`config.mk`:
```
export PLATFORM = ihp-sg13g2
export DESIGN_NAME = cim_slice_recombiner
export DESIGN_NICKNAME = d
export VERILOG_FILES = /design/src/rtl/cim_slice_recombiner.sv
export SDC_FILE = /design/constraint.sdc
export NUM_CORES = 1
export LEC_CHECK = 0
export BUFFER_PORTS_ARGS = -buffer_cell sg13g2_buf_4
export CAP_MARGIN = 20
export CORE_AREA = 30 30 288 291
export CTS_CLUSTER_DIAMETER = 60
export DETAILED_ROUTE_END_ITERATION = 7
export DIE_AREA = 0 0 318 321
export PLACE_DENSITY = 0.89
export SLEW_MARGIN = 15
export SYNTH_ARGS = -nofsm -noshare
export SYNTH_HDL_FRONTEND = slang
export SYNTH_SLANG_ARGS = --single-unit
```
`constraint.sdc`:
```
create_clock -name clk -period 5.6 [get_ports clk]
set_clock_uncertainty 0.05 [all_clocks]
set_input_delay 0.28 -clock clk [delete_from_list [all_inputs] [get_ports clk]]
set_output_delay 0.28 -clock clk [all_outputs]
set_load 0.02 [all_outputs]
```
`src/rtl/cim_slice_recombiner.sv`:
```
// ============================================================================
// Module   : cim_slice_recombiner
// Brief    : Shift-accumulates four 2-bit-slice CIM column partial sums into
//            full-precision dot-product results behind a valid/ready handshake.
// Revision : 1.0
// ============================================================================
`default_nettype none

module cim_slice_recombiner #(
    parameter int N_COL = 8,
    parameter int PS_W  = 12,
    parameter int ACC_W = PS_W + 7,
    parameter int OUT_W = PS_W + 6
) (
    input  logic                    clk,
    input  logic                    rst,
    input  logic                    in_valid,
    output logic                    in_ready,
    input  logic [1:0]              in_slice,
    input  logic signed [PS_W-1:0]  in_psum    [0:N_COL-1],
    output logic                    out_valid,
    input  logic                    out_ready,
    output logic signed [OUT_W-1:0] out_result [0:N_COL-1],
    output logic                    err_seq
);

    typedef enum logic [0:0] {
        ST_ACCUM = 1'b0,
        ST_HOLD  = 1'b1
    } state_t;

    state_t                   state_q, state_d;
    logic [1:0]               exp_slice_q, exp_slice_d;
    logic                     err_q, err_d;
    logic signed [ACC_W-1:0]  acc_q    [0:N_COL-1];
    logic signed [ACC_W-1:0]  acc_d    [0:N_COL-1];
    logic signed [OUT_W-1:0]  result_q [0:N_COL-1];
    logic signed [OUT_W-1:0]  result_d [0:N_COL-1];
    logic signed [ACC_W-1:0]  term     [0:N_COL-1];
    logic signed [ACC_W-1:0]  sum      [0:N_COL-1];
    logic                     accept;

    assign out_valid  = (state_q == ST_HOLD);
    assign in_ready   = ~out_valid & ~rst;
    assign accept     = in_valid & in_ready;
    assign err_seq    = err_q;
    assign out_result = result_q;

    always_comb begin
        state_d     = state_q;
        exp_slice_d = exp_slice_q;
        err_d       = 1'b0;
        acc_d       = acc_q;
        result_d    = result_q;
        for (int c = 0; c < N_COL; c++) begin
            term[c] = in_psum[c];
            term[c] = term[c] <<< {in_slice, 1'b0};
            sum[c]  = acc_q[c] + term[c];
        end

        case (state_q)
            ST_ACCUM: begin
                if (accept) begin
                    if (in_slice == 2'd0) begin
                        // Slice 0 always restarts; an unfinished vector is an error.
                        acc_d       = term;
                        exp_slice_d = 2'd1;
                        err_d       = (exp_slice_q != 2'd0);
                    end else if (in_slice == exp_slice_q) begin
                        if (in_slice == 2'd3) begin
                            // Bit 0 is the splitter's appended zero; drop it.
                            for (int c = 0; c < N_COL; c++) begin
                                result_d[c] = sum[c][OUT_W:1];
                            end
                            state_d     = ST_HOLD;
                            exp_slice_d = 2'd0;
                        end else begin
                            acc_d       = sum;
                            exp_slice_d = exp_slice_q + 2'd1;
                        end
                    end else begin
                        exp_slice_d = 2'd0;
                        err_d       = 1'b1;
                    end
                end
            end
            ST_HOLD: begin
                if (out_ready) begin
                    state_d = ST_ACCUM;
                end
            end
            default: state_d = ST_ACCUM;
        endcase
    end

    always_ff @(posedge clk) begin
        if (rst) begin
            state_q     <= ST_ACCUM;
            exp_slice_q <= 2'd0;
            err_q       <= 1'b0;
            for (int c = 0; c < N_COL; c++) begin
                acc_q[c]    <= '0;
                result_q[c] <= '0;
            end
        end else begin
            state_q     <= state_d;
            exp_slice_q <= exp_slice_d;
            err_q       <= err_d;
            acc_q       <= acc_d;
            result_q    <= result_d;
        end
    end

endmodule

`default_nettype wire
```
==> impl_metrics.tcl, run 1 <==
set metrics [dict create \
    num_rows 68 \
    cts_setup_buffers 0 \
    ctsHtreeMaxLevel 3 \
    fin_tns_setup_ns 0 \
    wl_metal4_um 9970 \
    syn_area_per_cell_um2 13.3 \
    num-fill-cells 2924 \
    outcome "complete, no violations" \
    place_ws_ns 1.68 \
    grt_pass1_vias 22900 \
    dieArea_um2 102000 \
    grt_max_degree 9 \
    vias_per_cell 6.55 \
    required_ns 5.73 \
    diodes 0 \
    nNetsFinal 3770 \
    r2r_start "acc_q[20]" \
    hold_end "acc_q[57]" \
    drt-total-wl_um 105000 \
    ir_drop_uv 3530 \
    setup_ws_ns 1.92 \
    synth-seq-cells 300 \
    hp-start "in_psum[36]" \
    setup_viol 0 \
    gr-total-overflow 0 \
    worst_pin_slew_ns 0.653 \
    clk_pin_slew_worst_paths_ns 0.03 \
    drtIter0Drc 2285 \
    synth_top_cell_by_area "dfrbpq_1" \
    antenna_found_initial 0 \
    max-slew-margin-rel_pct 73.9 \
    cts_made_buffers 51 \
    ys_types 40 \
    period_needed_ns 3.68 \
    period_share_pct 65.7 \
    clk_latency_ns 0.33 \
    dp.final_hpwl_um 84800 \
    drtAntennaViolNets 0 \
    r2r-end "acc_q[37]" \
    cts_resized 0 \
    crit_path_start_kind "input port" \
    leakage_nw 1370 \
    area_growth_pct 15.9 \
    final_common_cell "nor2_1" \
    drv_fanout 0 \
    portBuffers 248 \
    fp.dieW_um 318 \
    cellPowerDensity_nw_per_um2 117 \
    final_hold_viol_count 0 \
    synth_area_um2 42900 \
    num_vias 24200 \
    gp_congestion 0.555 \
    die_h_um 321 \
    fmax_ghz 0.272 \
    rsz0062_at_grt "false" \
    crit_type "input port to flop" \
    grt_usage_pct 13.0 \
    crit_fanout 8 \
    worstHoldPathType "input port to flop" \
    cts_root_buf "buf_8" \
    drc 0 \
    crit_path_end_kind "flop" \
    synth_top_area_share_pct 34.3 \
    ys.warnings.count 1 \
    first_pass_iters 5 \
    yosys-top-cells-area "dfrbpq_1 34%, nor2_1 7.6%, a21oi_1 6.4%" \
    start_util_pct 64.7 \
    clock-sinks 300 \
    ys_seq_area_share_pct 34.3 \
    layout_common_cells "449 x nor2_1, 377 x nand2_1, 302 x a21oi_1" \
    drive_gt1_share_pct 9.11 \
    routedWlPerCell_um 28.4 \
    slew_violations 0 \
    tritoncts "done" \
    io_pins 249 \
    hold-path-cell-count 3 \
    wl_metal2_um 51800 \
    syn_inst 3226 \
    cts_hold_buf 0 \
    rr_worst_depth 14 \
    metal3_length_um 43000 \
    design.core.area_um2 66300 \
    r2r_slack_ns 2.51 \
    clk_path_buf_depth 3 \
    crit_arrival_ns 3.81 \
    drv_cap 0 \
    grt_pass1_wl_um 160000 \
    nWellTaps 0 \
]
-- where the power goes --
| part | total [mW] | switching, mW | internal (mW) |
|---|---|---|---|
| clock | 2.11 | 0.707 | 1.41 |
| sequential | 2.97 | 0.0274 | 2.95 |
| combinational | 0.741 | 0.448 | 0.292 |
| total | 5.83 | 1.18 | 4.64 |
-- routing by layer --
layer / vias up / GRT usage (%) / part of all wire (%)
Metal1: 11700 / - / -
Metal2: 11000 / 33.2 / 49
Metal3: 1443 / 18.9 / 41
Metal4: 18 / 1.46 / 9.5
Metal5: - / 0 / 0.063
-- area by class of cell --
cell class | instances | area [um^2] | share of cell area [%]
Clock buffer | 59 | 2460 | 4.95
Clock inverter | 13 | 98.0 | 0.197
Inverter | 77 | 423 | 0.851
Multi-Input combinational cell | 2437 | 24400 | 49.1
Sequential cell | 300 | 14700 | 29.6
Tie cell | 300 | 2180 | 4.38
Timing Repair Buffer | 501 | 5440 | 10.9
-- per-stage QoR --
step | cell area, um^2 | hold slack (ns) | total power, mW | cells | util [%]
floorplan | 45000 | 0.227 | 3.55 | 3525 | -
global placement | 47100 | 0.232 | 3.68 | 3615 | 71.1
detailed placement | 47100 | 0.236 | 3.71 | 3615 | 71.1
CTS | 49700 | 0.0524 | 5.81 | 3687 | 75.0
global route | 49700 | 0.0503 | 5.97 | 3687 | 75.0
finish | 49700 | 0.0938 | 5.83 | 3687 | 75.0
-- worst max path at each step --
stage | start | endpoint | slack [ns]
CTS | in_slice[0] | out_result[107] | 2.03
global route | in_slice[0] | out_result[107] | 1.71
floorplan | in_slice[0] | acc_q[132] | 3.04
detailed placement | in_slice[0] | out_result[107] | 1.68
global placement | in_slice[1] | acc_q[94] | 1.88
finish | in_slice[1] | acc_q[94] | 1.92
-- kinds of logic after synthesis --
kind of cell              count (synthesis)  synth area share, %
AOI/OAI and AO/OA                       809                 19.0
xor gates and xnor gates                217                 7.35
buffers and inverters                   488                 8.82
DFF                                     300                 34.3
muxes                                   129                 6.26
other                                     1               0.0169
and+or+nand+nor                        1282                 24.3
-- Yosys cell counts, drive strengths merged --
master,n
nor2,449
nand3b,10
o21ai,260
a221oi,54
a22oi,100
mux2,112
xnor2,165
and4,4
dfrbpq,300
nor3,99
nand2b,73
nor4,19
nand4,13
tiehi,1
a21oi,306
or2,50
and3,8
buf,411
nand3,65
a21o,89
nor2b,36
xor2,52
and2,64
or4,5
or3,6
inv,77
mux4,17
nand2,381
-- flip-flops by register name, indices dropped and copies added, names as in the netlist --
signal and cells:
exp_slice_q 2, out_valid 1, acc_q 152, err_seq 1, out_result 144
-- worst max-delay path, cell delays in order --
cell,delay (ns)
buf_4,0.07
buf_1,0.19
buf_1,0.26
buf_1,0.30
buf_1,0.23
buf_1,0.23
nor2b_1,0.09
a21oi_1,0.15
nand2b_1,0.09
o21ai_1,0.15
a22oi_1,0.22
o21ai_1,0.21
nor3_1,0.11
nor4_2,0.22
a221oi_1,0.12
o21ai_1,0.13
a21oi_1,0.26
mux2_1,0.18
a21o_1,0.12
a221oi_1,0.17
No activity file was read; power rests on OpenSTA's default activity.
==> run 2: changes to the inputs <==
- ABC_AREA: not set -> 1
- CORE_AREA: 30 30 288 291 -> 30 30 295 298
- DIE_AREA: 0 0 318 321 -> 0 0 325 328
- PLACE_DENSITY: 0.89 -> 0.8
- clock period: 5.6 -> 3.2 ns (I/O delays scaled with it)
==> impl_metrics.tcl, run 2 <==
set metrics [dict create \
    worst_pin_slew_ns 0.415 \
    ys.warnings.count 1 \
    drv_fanout 0 \
    grt_max_degree 9 \
    synth-seq-cells 300 \
    yosys-top-cells-area "dfrbpq_1 39%, a21oi_1 12%, nand2_1 8.9%" \
    portBuffers 248 \
    antenna_found_initial 0 \
    crit_arrival_ns 2.66 \
    syn_area_per_cell_um2 13.0 \
    drive_gt1_share_pct 12.1 \
    max-slew-margin-rel_pct 83.4 \
    cellPowerDensity_nw_per_um2 226 \
    seqCellArea_um2 14700 \
    multi_input_area_um2 19200 \
    final_common_cell "a21oi_1" \
    first_pass_iters 5 \
    tritoncts "done" \
    drv_cap 0 \
    start_util_pct 53.6 \
    crit_type "input port to flop" \
    gp_congestion 0.545 \
    pwr-share-seq_pct 50.0 \
    p_clk_share_pct 36.8 \
    design.core.area_um2 70000 \
    r2r_slack_ns 0.89 \
    drtIter0Drc 1394 \
    ys_types 30 \
    place_inst 3470 \
    drt-total-wl_um 90400 \
    period_needed_ns 2.52 \
    ir_drop_uv 4640 \
    final_hold_viol_count 0 \
    num_rows 70 \
    fin_tns_setup_ns 0 \
    vias_per_cell 5.87 \
    crit_top_cell "nand2_1" \
    synthXorXnorAreaFrac_pct 5.57 \
    synth_top_cell_by_area "dfrbpq_1" \
    layout_common_cells "478 x a21oi_1, 458 x nand2_1, 358 x o21ai_1" \
    cts_resized 0 \
    synth_comb_area_leader "compound AO/OA/AOI/OAI gates" \
    setup_viol 0 \
    crit_fanout 8 \
    outcome "complete, no violations" \
    dieArea_um2 107000 \
    crit_path_end_kind "flop" \
    slew_violations 0 \
    yosys_most_used_dff "dfrbpq_1" \
    io_pins 249 \
    rsz0062_at_grt "false" \
    largest_register_ffs 152 \
    cts_made_buffers 54 \
    nNetsFinal 3690 \
    yosys.area_share.simple_pct 22.5 \
    grt_pass1_vias 20600 \
    synth_compound_area_share_pct 22.7 \
    fp.dieW_um 325 \
    die_h_um 328 \
    num-fill-cells 3464 \
    ys_seq_area_share_pct 39.2 \
    syn_inst 2875 \
    instances_no_fill 3612 \
    yosys-mux-area-fraction_pct 0.484 \
    synth_area_um2 37500 \
    crit_path_top_delay_cell "buf_1" \
    grt_pass1_wl_um 138000 \
    p_sw_mw 2.19 \
    routedWlPerCell_um 25.0 \
    gr-total-overflow 0 \
    regMostFlops "acc_q" \
    p_total_mw 10.6 \
    clock-sinks 300 \
    dp.final_hpwl_um 73000 \
    worstHoldPathType "input port to flop" \
    ctsHtreeMaxLevel 3 \
    num_vias 21200 \
    internal_power_mw 8.36 \
    clk_path_buf_depth 3 \
    period_share_pct 78.6 \
    synth_top_area_share_pct 39.2 \
    leakage_nw 1770 \
    drc 0 \
    area_growth_pct 24.8 \
    switching_share_pct 20.8 \
    diodes 0 \
    synthTopCellsByCount "478 x a21oi_1, 458 x nand2_1, 358 x o21ai_1" \
    crit_path_start_kind "input port" \
    required_ns 3.35 \
    nWellTaps 0 \
    cts_root_buf "buf_8" \
    clk_pin_slew_worst_paths_ns 0.03 \
    fmax_ghz 0.398 \
    yosysMostFrequentCell "a21oi_1" \
    comb_power_share_pct 13.2 \
    grt_usage_pct 10.8 \
    drtAntennaViolNets 0 \
    slowest_delay_ns 0.20 \
    clk_latency_ns 0.34 \
]
## run 2: worst paths after layout
path / startpoint / endpoint / depth (start not counted)
setup / recovery: in_slice[0] / acc_q[151] / 30
hold / removal: in_psum[33] / acc_q[47] / 3
setup reg to reg: acc_q[76] / acc_q[94] / 24
hold reg to reg: acc_q[96] / acc_q[96] / 2
## run 2: kinds of logic (layout without fill, tap and decap cells)
kind of cell           count (synthesis)  after routing
AND/OR/NAND/NOR                     1039           1039
AO/OA/AOI/OAI                        903            903
buffers and inverters                478            916
flip-flops                           300            300
XOR/XNOR                             144            144
multiplexers                          10             10
other                                  1            300
## run 2: metal layers
metal	wire, um	track usage [%]
Metal2	47200	27.5
Metal3	37600	16.2
Metal4	5550	0.633
Metal5	7	0
## run 2: power by group through the flow
stage | Combinational [mW] | Clock (mW) | Sequential [mW]
3_5_place_dp | 1.31 | 0 | 5.32
3_3_place_gp | 1.26 | 0 | 5.32
2_1_floorplan | 0.951 | 0 | 5.32
4_1_cts | 1.37 | 3.90 | 5.28
5_1_grt | 1.54 | 4.05 | 5.29
6_report | 1.39 | 3.88 | 5.28
## run 2: repair_timing
action | in CTS | in global routing
endpoints found under the hold margin | 61 | 2
hold buffers | 60 | 2
setup buffers | 0 | 0
## run 2: area by class of cell
type / instances / share of cell area, %
Timing Repair Buffer: 547 / 13.6
Sequential cell: 300 / 31.4
Tie cell: 300 / 4.65
Inverter: 289 / 3.42
Clock inverter: 17 / 0.264
Multi-Input combinational cell: 2096 / 41.1
Clock buffer: 63 / 5.55
## run 2: stage by stage
stage          utilization (%)  cell area, um^2  hold slack [ns]  worst slack [ns]
2_1_floorplan                -            39700            0.222              1.05
3_3_place_gp              61.5            43100            0.242             0.486
3_5_place_dp              61.5            43100            0.247             0.402
4_1_cts                   66.8            46800         0.000794             0.772
5_1_grt                   66.9            46800         0.000249             0.441
6_report                  66.9            46800           0.0394             0.685
## run 2: worst max-delay path: cells and delay by family
kind	cells	cell delay, ns
AO/OA/AOI/OAI	2	0.18
buffers and inverters	4	0.68
AND/OR/NAND/NOR	24	1.64
